### src/rtl/pwm_ppm_pkg.sv
// Shared types for the PWM capture / PPM frame encoder.
// Holds the FSM encoding and the ChanIdx width helper.
package pwm_ppm_pkg;

   typedef enum logic [1:0] {
      IDLE,
      SYNC,
      PULSE,
      SPACE
   } state_t;

   function automatic int chan_w(input int n);
      return $clog2(n + 1);
   endfunction

   localparam int CHANNELS_DEF = 4;
   localparam int CHAN_W = chan_w(CHANNELS_DEF);

endpackage

### src/rtl/pwm_width_capture.sv
// One PWM channel: 2-flop synchroniser, fall detect,
// saturating high-time counter and captured width.
module pwm_width_capture #(
   parameter int CNT_W = 12
) (
   input  logic             ClkFast,
   input  logic             ResetN,
   input  logic             pwm,
   output logic [CNT_W-1:0] width
);

   logic             s1;
   logic             s2;
   logic             s3;
   logic             fall;
   logic [CNT_W-1:0] cnt;

   assign fall = s3 & ~s2;

   always_ff @(posedge ClkFast or negedge ResetN) begin
      if (!ResetN) begin
         s1    <= 1'b0;
         s2    <= 1'b0;
         s3    <= 1'b0;
         cnt   <= '0;
         width <= '0;
      end else begin
         s1 <= pwm;
         s2 <= s1;
         s3 <= s2;
         if (fall) begin
            width <= cnt;
            cnt   <= '0;
         end else if (s2 && (cnt != '1)) begin
            cnt <= cnt + 1'b1;
         end
      end
   end

endmodule

### src/rtl/pwm_ppm_encoder.sv
// Multi-channel PWM width capture serialised into a PPM frame:
// sync gap, one marker per channel, then a terminating marker.
module pwm_ppm_encoder
   import pwm_ppm_pkg::*;
#(
   parameter int CHANNELS  = 4,
   parameter int CNT_W     = 12,
   parameter int PULSE_LEN = 8,
   parameter int GAP_MIN   = 2,
   parameter int SYNC_LEN  = 1024
) (
   input  logic                          ClkFast,
   input  logic                          ResetN,
   input  logic                          Enable,
   input  logic [CHANNELS-1:0]           PWMSIG,
   output logic                          PPMSIG,
   output logic                          FrameStart,
   output logic [chan_w(CHANNELS)-1:0]   ChanIdx,
   output logic                          Busy
);

   localparam int CW  = chan_w(CHANNELS);
   localparam int SW  = $clog2(SYNC_LEN + 1);
   localparam int PW  = $clog2(PULSE_LEN + 1);
   localparam int TW0 = (SW > CNT_W + 1) ? SW : CNT_W + 1;
   localparam int TW  = (PW > TW0) ? PW : TW0;

   logic [CNT_W-1:0] width [CHANNELS];
   logic [CNT_W-1:0] snap  [CHANNELS];
   logic [CNT_W-1:0] sel;

   state_t        state;
   state_t        state_n;
   logic [TW-1:0] tmr;
   logic [TW-1:0] tmr_n;
   logic [CW-1:0] idx;
   logic [CW-1:0] idx_n;
   logic          ppm_n;
   logic          fs_n;
   logic          take;

   for (genvar k = 0; k < CHANNELS; k++) begin : g_cap
      pwm_width_capture #(
         .CNT_W(CNT_W)
      ) u_cap (
         .ClkFast(ClkFast),
         .ResetN (ResetN),
         .pwm    (PWMSIG[k]),
         .width  (width[k])
      );
   end

   always_comb begin
      sel = '0;
      for (int k = 0; k < CHANNELS; k++) begin
         if (idx == CW'(k)) sel = snap[k];
      end
   end

   // tmr holds the cycles left in the current state after this one
   always_comb begin
      state_n = state;
      tmr_n   = tmr - 1'b1;
      idx_n   = idx;
      ppm_n   = PPMSIG;
      fs_n    = 1'b0;
      take    = 1'b0;
      unique case (state)
         IDLE: begin
            tmr_n = tmr;
            if (Enable) begin
               state_n = SYNC;
               tmr_n   = TW'(SYNC_LEN - 1);
            end
         end
         SYNC: begin
            if (tmr == '0) begin
               state_n = PULSE;
               tmr_n   = TW'(PULSE_LEN - 1);
               idx_n   = '0;
               ppm_n   = 1'b1;
               fs_n    = 1'b1;
               take    = 1'b1;
            end
         end
         PULSE: begin
            if (tmr == '0) begin
               ppm_n = 1'b0;
               if (idx < CW'(CHANNELS)) begin
                  state_n = SPACE;
                  tmr_n   = TW'(GAP_MIN - 1) + TW'(sel);
               end else begin
                  idx_n = '0;
                  if (Enable) begin
                     state_n = SYNC;
                     tmr_n   = TW'(SYNC_LEN - 1);
                  end else begin
                     state_n = IDLE;
                     tmr_n   = '0;
                  end
               end
            end
         end
         SPACE: begin
            if (tmr == '0) begin
               state_n = PULSE;
               tmr_n   = TW'(PULSE_LEN - 1);
               idx_n   = idx + 1'b1;
               ppm_n   = 1'b1;
            end
         end
         default: state_n = IDLE;
      endcase
   end

   always_ff @(posedge ClkFast or negedge ResetN) begin
      if (!ResetN) begin
         state      <= IDLE;
         tmr        <= '0;
         idx        <= '0;
         PPMSIG     <= 1'b0;
         FrameStart <= 1'b0;
         for (int k = 0; k < CHANNELS; k++) snap[k] <= '0;
      end else begin
         state      <= state_n;
         tmr        <= tmr_n;
         idx        <= idx_n;
         PPMSIG     <= ppm_n;
         FrameStart <= fs_n;
         if (take) begin
            for (int k = 0; k < CHANNELS; k++) snap[k] <= width[k];
         end
      end
   end

   assign ChanIdx = idx;
   assign Busy    = (state != IDLE);

endmodule

### config.mk
export PLATFORM = ihp-sg13g2
export DESIGN_NAME = pwm_ppm_encoder
export DESIGN_NICKNAME = d
export VERILOG_FILES = /design/src/rtl/pwm_ppm_pkg.sv /design/src/rtl/pwm_width_capture.sv /design/src/rtl/pwm_ppm_encoder.sv
export SDC_FILE = /design/constraint.sdc
export NUM_CORES = 1
export LEC_CHECK = 0
export ABC_AREA = 1
export BUFFER_PORTS_ARGS = -buffer_cell sg13g2_buf_1
export CAP_MARGIN = 5
export CORE_AREA = 35 35 198 201
export CTS_BUF_LIST = sg13g2_buf_4
export DETAILED_ROUTE_END_ITERATION = 6
export DIE_AREA = 0 0 233 236
export PLACE_DENSITY_LB_ADDON = 0.12
export SLEW_MARGIN = 20
export SYNTH_ARGS = -nofsm -noshare
export SYNTH_HDL_FRONTEND = slang
export SYNTH_SLANG_ARGS = --single-unit
### constraint.sdc
create_clock -name ClkFast -period 2 [get_ports ClkFast]
set_clock_uncertainty 0.1 [all_clocks]
set_input_delay 0 -clock ClkFast [delete_from_list [all_inputs] [get_ports ClkFast]]
set_output_delay 0 -clock ClkFast [all_outputs]
set_load 0.05 [all_outputs]
==> impl_metrics.tcl, run 1 <==
set metrics [dict create \
    grt_pass1_vias 5995 \
    cp_num_buf_inv 1 \
    drtPass1Iterations 4 \
    start_util_pct 54.4 \
    place_area_um2 14900 \
    drv_fanout 1 \
    synth-warning-count 1 \
    cts_buffers 49 \
    coreArea_um2 26400 \
    slew_headroom_pct 87.1 \
    path_class "flip-flop to flip-flop" \
    drc 0 \
    r2r_end "tmr[12]" \
    synth.yosys.seq_area_share_pct 59.9 \
    die_w_um 233 \
    finalSetupTns_ns 0 \
    avgSynthCellArea_um2 17.3 \
    layout.nets 975 \
    synthDistinctLibCells 31 \
    viasPerCell 5.90 \
    io_buffers 12 \
    status "finished with violations" \
    wl_mm 21.7 \
    synthTopCellsByArea "dfrbpq_1, nand2_1, o21ai_1" \
    synth_comb_area_leader "simple AND/OR/NAND/NOR gates" \
    gr-total-overflow 0 \
    final_antenna_net_count 0 \
    synth_cells 832 \
    slowest_delay_ns 0.24 \
    power_density_nw_per_um2 446 \
    drt_iter0_drc 237 \
    setup_viol 0 \
    clkSlewWorstSetupHoldPaths_ns 0.05 \
    track_usage_pct 5.32 \
    gp_congestion 0.473 \
    finalCriticalPeriod_ns 1.87 \
    cts_sinks 176 \
    grt_max_degree 17 \
    dp_hpwl_mm 16.4 \
    fp.dieH_um 236 \
    ys_seq_elements 176 \
    syn2layout_area_growth_pct 11.1 \
    slew_viol_final 0 \
    root_buffer "buf_4" \
    vias 5798 \
    die-area_um2 55000 \
    fin_area_um2 16000 \
    synth_xor_area_share_pct 0.908 \
    hold_violations 0 \
    cp_data_required_time_ns 2.17 \
    r2r_start "ChanIdx[1]" \
    syn-num-nets 839 \
    drive_above_1_share_pct 10.8 \
    synthMuxAreaShare_pct 5.17 \
    period_share_pct 93.4 \
    worstHoldStart "g_cap[3].u_cap.s1" \
    cp.arrival_ns 2.04 \
    rrSetupSlack_ns 0.13 \
    endpoint_kind "flip-flop" \
    drv_cap 0 \
    min_to "g_cap[3].u_cap.s2" \
    holdCritPathClass "flip-flop to flip-flop" \
    num_io_pins 13 \
    antenna_found_initial 0 \
    worst_ir_drop_vdd_mv 8.11 \
    synth_top_area_share_pct 59.9 \
    synth-simple-area-share_pct 18.2 \
    holdPathStages 0 \
    wire_per_inst_um 22.1 \
    yosys.area.top_type "dfrbpq_1" \
    crit_fanout 7 \
    crit_path_top_delay_cell "dfrbpq_2" \
    place_ws_ns -0.0364 \
    crit_chain "nand2_2 -> buf_1 -> nor3_2 -> nor2_1 -> nand2_2 -> nand2_2 -> nor3_2 -> nand4_1 -> nor3_2 -> nand4_1 -> o21ai_1 -> nand2_1 -> o21ai_1" \
    critPathTopFamily "simple AND/OR/NAND/NOR gates" \
    synth_compound_area_share_pct 9.17 \
    worstMarginPinSlew_ns 0.324 \
    nWellTaps 0 \
    whs_ns 0.0956 \
    p_leak_nw 731 \
    start_kind "flip-flop" \
    htreeDepth 5 \
    reg2regPathDepth 13 \
    clk_latency_ns 0.40 \
    cts_tree "built" \
    fin_ws_ns 0.131 \
    fmaxAchievable_mhz 535 \
    grt_pass1_wl_mm 35.8 \
    rows 43 \
    clk_path_buf_depth 3 \
    violations "fanout limit" \
    netlist_area_um2 14400 \
    utilization_pct 60.4 \
    antenna_cells 0 \
]
[metal layers]
metal / global-route usage [%] / up-vias / routed length [µm]
Metal5: 0 / - / 0
Metal3: 8.68 / 77 / 9570
Metal2: 13.0 / 2568 / 11600
Metal4: 0 / 0 / 526
Metal1: - / 3153 / -
[repair_timing]
item | 4_1_cts | 5_1_grt
endpoints found under the setup margin | 31 | 71
hold buffers | 10 | 0
hold endpoints to repair | 20 | 0
pin swaps | 0 | 5
setup buffers | 1 | 5
gates resized for setup | 2 | 22
[logic make-up after synthesis]
group	count (synthesis)
AO/OA/AOI/OAI	139
XOR/XNOR	9
buffers and inverters	142
flip-flops	176
multiplexers	41
AND/OR/NAND/NOR	325
[sequential cells by signal (all words and copies together) (netlist names)]
signal and flops:
g_cap.u_cap.s1 4, FrameStart 1, ChanIdx 3, g_cap.u_cap.cnt 48, tmr 13, state 2, snap 48, g_cap.u_cap.s2 4
g_cap.u_cap.width 48, g_cap.u_cap.s3 4, PPMSIG 1
[per-stage QoR]
step / instances / power [mW]
after floorplan: 832 / 5.26
after global placement: 901 / 5.38
after detailed placement: 901 / 5.40
after CTS: 977 / 7.16
after global routing: 982 / 7.38
final: 982 / 7.13
[report_power, final]
part	switching, mW	internal (mW)
clock network	0.849	0.920
registers	0.0728	4.95
logic	0.203	0.135
total	1.12	6.00
[final cells by class]
type                            count  area, µm²
Fill cell                        1384      10500
Multi-Input combinational cell    514       4860
Inverter                          115        640
Clock buffer                       49        711
Sequential cell                   176       8630
Timing Repair Buffer              112       1060
Clock inverter                     16       87.1
[worst max path at each step]
stage / start / endpoint / slack, ns / cells past startpoint
2_1_floorplan: ChanIdx[0] / tmr[12] / 0.03 / 13
3_3_place_gp: tmr[0] / snap[30] / 0.04 / 16
3_5_place_dp: tmr[0] / snap[32] / -0.04 / 16
4_1_cts: tmr[0] / snap[45] / 0.02 / 16
5_1_grt: ChanIdx[1] / tmr[12] / -0.01 / 13
6_report: ChanIdx[1] / tmr[12] / 0.13 / 13
[cell usage after synthesis]
master,n
nand4_1,5
nand2_2,10
mux2_1,41
nand2_1,127
nand3b_1,1
nor2b_2,1
a22oi_1,22
inv_2,3
a21o_1,1
nor3_2,2
a221oi_1,3
a21oi_1,28
nor2b_1,8
dfrbpq_1,176
nor2_2,5
o21ai_1,85
buf_1,14
nor3_1,49
nand3_1,11
inv_1,111
xnor2_1,6
xor2_1,3
nand2b_1,5
buf_2,3
buf_4,5
nor4_1,3
and3_1,2
or2_1,1
inv_4,1
nor2_1,95
buf_8,5
[cell usage in the layout (no fill, tap or decap), drive strengths merged, types with 11 or more instances in the layout]
cell | netlist | final
a21oi | 28 | 28
mux2 | 41 | 41
inv | 115 | 131
buf | 27 | 151
nand3 | 11 | 11
dfrbpq | 176 | 176
nand2 | 137 | 137
nor3 | 51 | 51
o21ai | 85 | 85
nor2 | 100 | 100
a22oi | 22 | 22
Note: power is estimated with default switching activity, not from simulation.
==> run 2, diff against run 1 <==
--- a/config.mk
+++ b/config.mk
@@ -12,6 +12,7 @@
 export CTS_BUF_LIST = sg13g2_buf_4
 export DETAILED_ROUTE_END_ITERATION = 6
 export DIE_AREA = 0 0 233 236
+export HOLD_SLACK_MARGIN = 0.1
 export PLACE_DENSITY_LB_ADDON = 0.12
 export SLEW_MARGIN = 20
 export SYNTH_ARGS = -nofsm -noshare
==> run 2 against run 1 <==
The run still ends with fanout limit unresolved. Wire length about the same. Register-to-register slack about the same. Critical path depth unchanged. Sequential power about the same. Final area increased by 0.31%. Critical endpoint unchanged.
==> impl_metrics.tcl, run 2 (synthesis gave the netlist of run 1 again) <==
set metrics [dict create \
    wl_metal2_mm 11.7 \
    track_usage_pct 5.33 \
    gp_congestion 0.473 \
    worstHoldStart "g_cap[0].u_cap.s1" \
    layout_commonest_cell "dfrbpq_1" \
    layout.cells.non_filler 985 \
    fin_area_um2 16000 \
    nWellTaps 0 \
    crit_chain "nand2_2 -> buf_1 -> nor3_2 -> nor2_1 -> nand2_2 -> nand2_2 -> nor3_2 -> nand4_1 -> nor3_2 -> nand4_1 -> o21ai_1 -> nand2_1 -> o21ai_1" \
    status "finished with violations" \
    die-area_um2 55000 \
    cp_num_buf_inv 1 \
    placed_cells 901 \
    grt_max_degree 17 \
    place_area_um2 14900 \
    fillers 1382 \
    antenna_found_initial 0 \
    hold_violations 0 \
    grt_pass1_vias 6016 \
    path_class "flip-flop to flip-flop" \
    violations "fanout limit" \
    coreArea_um2 26400 \
    critPathTopFamily "simple AND/OR/NAND/NOR gates" \
    reg2regPathDepth 13 \
    dp_hpwl_mm 16.4 \
    final_antenna_net_count 0 \
    route.metal3.wl_mm 9.59 \
    final_cell_mix "dfrbpq_1, inv_1, nand2_1" \
    p_leak_nw 729 \
    cp.depth 13 \
    wl_mm 21.8 \
    slowest_delay_ns 0.24 \
    gr-total-overflow 0 \
    die_w_um 233 \
    start_kind "flip-flop" \
    slew_viol_final 0 \
    num_io_pins 13 \
    endpoint_kind "flip-flop" \
    cts_buffers 49 \
    htreeDepth 5 \
    start_util_pct 54.4 \
    min_to "g_cap[0].u_cap.s2" \
    routed-wl-metal4_um 453 \
    setup_viol 0 \
    holdPathStages 0 \
    fin_ws_ns 0.137 \
    finalCriticalPeriod_ns 1.86 \
    cp_data_required_time_ns 2.17 \
    place_ws_ns -0.0364 \
    finalSetupTns_ns 0 \
    root_buffer "buf_4" \
    cts_sinks 176 \
    clkSlewWorstSetupHoldPaths_ns 0.05 \
    worstMarginPinSlew_ns 0.326 \
    rows 43 \
    utilization_pct 60.6 \
    vias 5811 \
    drc 0 \
    r2r_start "ChanIdx[1]" \
    crit_fanout 7 \
    viasPerCell 5.90 \
    slew_headroom_pct 87.0 \
    drive_above_1_share_pct 10.8 \
    io_buffers 12 \
    power_density_nw_per_um2 445 \
    wire_per_inst_um 22.1 \
    drt_iter0_drc 239 \
    top_regs "g_cap.u_cap.cnt: 48 flops, g_cap.u_cap.width: 48 flops, snap: 48 flops" \
    clk_path_buf_depth 3 \
    fp.dieH_um 236 \
    holdCritPathClass "flip-flop to flip-flop" \
    cts_tree "built" \
    antenna_cells 0 \
    period_share_pct 93.1 \
    layout.nets 978 \
    whs_ns 0.109 \
    r2r_end "tmr[12]" \
    cp.arrival_ns 2.03 \
    crit_path_top_delay_cell "dfrbpq_2" \
    drv_fanout 1 \
    rrSetupSlack_ns 0.14 \
    power.total_mw 7.13 \
    grt_pass1_wl_mm 35.9 \
    syn2layout_area_growth_pct 11.4 \
    worst_ir_drop_vdd_mv 8.10 \
    fmaxAchievable_mhz 537 \
    drv_cap 0 \
    clk_latency_ns 0.40 \
    drtPass1Iterations 4 \
]
## run 2: cell count changes in the layout (fill, tap and decap cells not counted)
cell           delta
dlygate4sd3_1     +3
## run 2: repair_timing
item                                    CTS  global route
endpoints found under the setup margin   31            71
hold buffers                             13             0
gates resized for setup                   2            22
setup buffers                             1             5
endpoints found under the hold margin    67             0
pin swaps                                 0             5
## run 2: metal layers
metal	part of all wire (%)	global-route usage (%)
Metal3	44	8.69
Metal5	0	0
Metal4	2.1	0
Metal2	54	13.1
## run 2: final cells by class
| class | instances | area (µm²) | share of cell area [%] |
|---|---|---|---|
| inverter | 115 | 640 | 3.99 |
| sequential | 176 | 8630 | 53.8 |
| clock buffer | 49 | 711 | 4.44 |
| timing repair buffer | 115 | 1110 | 6.91 |
| multi-input combinational | 514 | 4860 | 30.3 |
| clock inverter | 16 | 87.1 | 0.543 |
## run 2: report_power, final
part / internal (mW) / switching [mW]
registers: 4.95 / 0.0727
logic: 0.138 / 0.204
clock network: 0.920 / 0.847
total: 6.01 / 1.12
## run 2: worst max-delay path by stage
stage	from	endpoint	slack, ns
after floorplan	ChanIdx[0]	tmr[12]	0.03
after global placement	tmr[0]	snap[30]	0.04
after detailed placement	tmr[0]	snap[32]	-0.04
after CTS	tmr[0]	snap[45]	0.02
after global routing	ChanIdx[1]	tmr[12]	-0.01
final	ChanIdx[1]	tmr[12]	0.14
==> run 3, diff against run 2 <==
--- a/config.mk
+++ b/config.mk
@@ -5,15 +5,15 @@
 export SDC_FILE = /design/constraint.sdc
 export NUM_CORES = 1
 export LEC_CHECK = 0
-export ABC_AREA = 1
 export BUFFER_PORTS_ARGS = -buffer_cell sg13g2_buf_1
 export CAP_MARGIN = 5
-export CORE_AREA = 35 35 198 201
+export CORE_AREA = 35 35 202 205
 export CTS_BUF_LIST = sg13g2_buf_4
 export DETAILED_ROUTE_END_ITERATION = 6
-export DIE_AREA = 0 0 233 236
+export DIE_AREA = 0 0 237 240
 export HOLD_SLACK_MARGIN = 0.1
 export PLACE_DENSITY_LB_ADDON = 0.12
+export RECOVER_POWER = 25
 export SLEW_MARGIN = 20
 export SYNTH_ARGS = -nofsm -noshare
 export SYNTH_HDL_FRONTEND = slang
==> run 3 against run 2 <==
The run still ends with fanout limit unresolved. Register-to-register slack gained 0.12 ns. Sequential share of layout area rose by 0.17 points. First-iteration DRC count down 4.2%. Fmax is 7.1% higher. Critical path depth decreased by 6. Critical path type unchanged. Critical endpoint is now tmr[11].
==> impl_metrics.tcl, run 3 <==
set metrics [dict create \
    status "finished with violations" \
    violations "fanout limit" \
    finalSetupTns_ns 0 \
    root_buffer "buf_4" \
    holdCritPathClass "flip-flop to flip-flop" \
    final_antenna_net_count 0 \
    wl_mm 22.3 \
    synth_cells 718 \
    wl_metal2_mm 12.1 \
    num_io_pins 13 \
    drc 0 \
    grt_pass1_vias 5748 \
    power.total_mw 7.60 \
    clk_latency_ns 0.40 \
    drt_iter0_drc 229 \
    die_w_um 237 \
    layout_commonest_cell "dfrbpq_1" \
    synthMuxAreaShare_pct 13.0 \
    synth_compound_area_share_pct 5.98 \
    cts_sinks 176 \
    synth_comb_area_leader "simple AND/OR/NAND/NOR gates" \
    cts_buffers 49 \
    synth_flop_cell "dfrbpq_1" \
    htreeDepth 5 \
    cts_resized 0 \
    dp_hpwl_mm 16.7 \
    gr-total-overflow 0 \
    synth.yosys.seq_area_share_pct 57.6 \
    synth_top_area_share_pct 57.6 \
    cp.arrival_ns 1.91 \
    io_buffers 12 \
    fp.dieH_um 240 \
    die-area_um2 56900 \
    netlist_area_um2 15000 \
    vias 5388 \
    viasPerCell 6.48 \
    drtPass1Iterations 4 \
    finalCriticalPeriod_ns 1.74 \
    fin_ws_ns 0.260 \
    synth_xor_area_share_pct 4.65 \
    routed-wl-metal4_um 500 \
    wire_per_inst_um 26.9 \
    period_share_pct 87.0 \
    ys_seq_elements 176 \
    setup_viol 0 \
    p_leak_nw 814 \
    fmaxAchievable_mhz 575 \
    place_ws_ns 0.291 \
    rows 44 \
    cp_data_required_time_ns 2.17 \
    clkSlewWorstSetupHoldPaths_ns 0.05 \
    slew_viol_final 0 \
    grt_setup_unrepaired "no" \
    slew_headroom_pct 83.6 \
    drv_cap 0 \
    antenna_found_initial 0 \
    synth-simple-area-share_pct 13.6 \
    nWellTaps 0 \
    synth-warning-count 1 \
    synthTopCellsByArea "dfrbpq_1, mux2_1, o21ai_1" \
    crit_fanout 8 \
    yosys-top-cells-count "dfrbpq_1, mux2_1, nor2_1" \
    final_cell_mix "dfrbpq_1, mux2_1, buf_1" \
    worstMarginPinSlew_ns 0.412 \
    worst_ir_drop_vdd_mv 6.58 \
    avgSynthCellArea_um2 20.9 \
    fillers 1424 \
    top_regs "g_cap.u_cap.cnt: 48 flops, g_cap.u_cap.width: 48 flops, snap: 48 flops" \
    power_density_nw_per_um2 476 \
    hold_violations 0 \
    start_util_pct 54.1 \
    cts_tree "built" \
    gp_congestion 0.470 \
    grt_max_degree 17 \
    grt_pass1_wl_mm 36.7 \
    start_kind "flip-flop" \
    drive_above_1_share_pct 7.46 \
    synthDistinctLibCells 34 \
    coreArea_um2 27700 \
    layout.nets 824 \
    clk_path_buf_depth 3 \
    syn2layout_area_growth_pct 6.61 \
    cts_setup_buffers 0 \
    syn-num-nets 725 \
    endpoint_kind "flip-flop" \
    path_class "flip-flop to flip-flop" \
    yosys.area.top_type "dfrbpq_1" \
    antenna_cells 0 \
    yosysMostFrequentCell "dfrbpq_1" \
    drv_fanout 1 \
    track_usage_pct 5.41 \
    route.metal3.wl_mm 9.75 \
]
[run 3: cell count changes after synthesis, sizes merged, moves of 8 or more]
cell and delta:
a22oi -16, and2 +8, buf +15, inv -83, mux2 +43, mux4 +11, nand2 -80, nand3 +14
nand4 +10, nor2 -41, nor3 -22, o21ai -33, xnor2 +11, xor2 +28
[run 3: through the flow]
step / hold slack [ns] / instance area, µm² / utilization [%] / instances
after floorplan: -0.0678 / 15000 / - / 718
after global placement: -0.0152 / 15000 / 54.0 / 753
after detailed placement: -0.0152 / 15000 / 54.0 / 753
after CTS: 0.101 / 16000 / 57.7 / 831
after global routing: 0.107 / 16000 / 57.6 / 831
final: 0.0988 / 16000 / 57.6 / 831
[run 3: timing repair]
| action | 4_1_cts | 5_1_grt |
|---|---|---|
| hold buffers | 13 | 0 |
| endpoints found under the hold margin | 46 | 0 |
| endpoints found under the setup margin | 0 | 0 |
[run 3: power by group]
part | internal [mW] | switching (mW)
sequential | 5.17 | 0.200
clock | 0.920 | 0.840
combinational | 0.238 | 0.233
total | 6.33 | 1.27
[run 3: cell type report]
cell class	instances	area, µm²	share of cell area [%]
multi-input combinational	468	5570	34.9
clock buffer	49	711	4.45
clock inverter	16	87.1	0.545
timing repair buffer	90	807	5.06
inverter	32	174	1.09
sequential	176	8620	54.0
[run 3: final timing paths]
check	to	slack [ns]	cells past startpoint	start
worst max register to register	tmr[11]	0.26	7	ChanIdx[1]
worst min-delay path	g_cap[3].u_cap.s2	0.1	0	g_cap[3].u_cap.s1
min in group asynchronous	g_cap[1].u_cap.cnt[7]	0.30	3	ResetN
worst max-delay path	tmr[11]	0.26	7	ChanIdx[1]
max in group asynchronous	tmr[2]	0.88	5	ResetN
worst min register to register	g_cap[3].u_cap.s2	0.1	0	g_cap[3].u_cap.s1
[run 3: cells by family (layout without fill, tap and decap cells)]
group	Yosys count	count (layout)
DFF	176	176
muxes	95	95
buffers and inverters	74	187
and+or+nand+nor	231	231
AOI/OAI and AO/OA	94	94
xor gates and xnor gates	48	48
[run 3: metal layers]
metal	GRT usage (%)	vias up	share of wire, %
Metal2	13.4	2442	54
Metal5	0	-	0
Metal4	0.0151	0	2.2
Metal3	8.69	92	44
Metal1	-	2854	-
[run 3: critical path: stages, from the launching register on]
cell	delay, ns
dfrbpq_1	0.31
buf_2	0.22
mux2_1	0.14
a22oi_1	0.18
nor3_2	0.20
nand4_1	0.23
xor2_1	0.15
o21ai_1	0.10
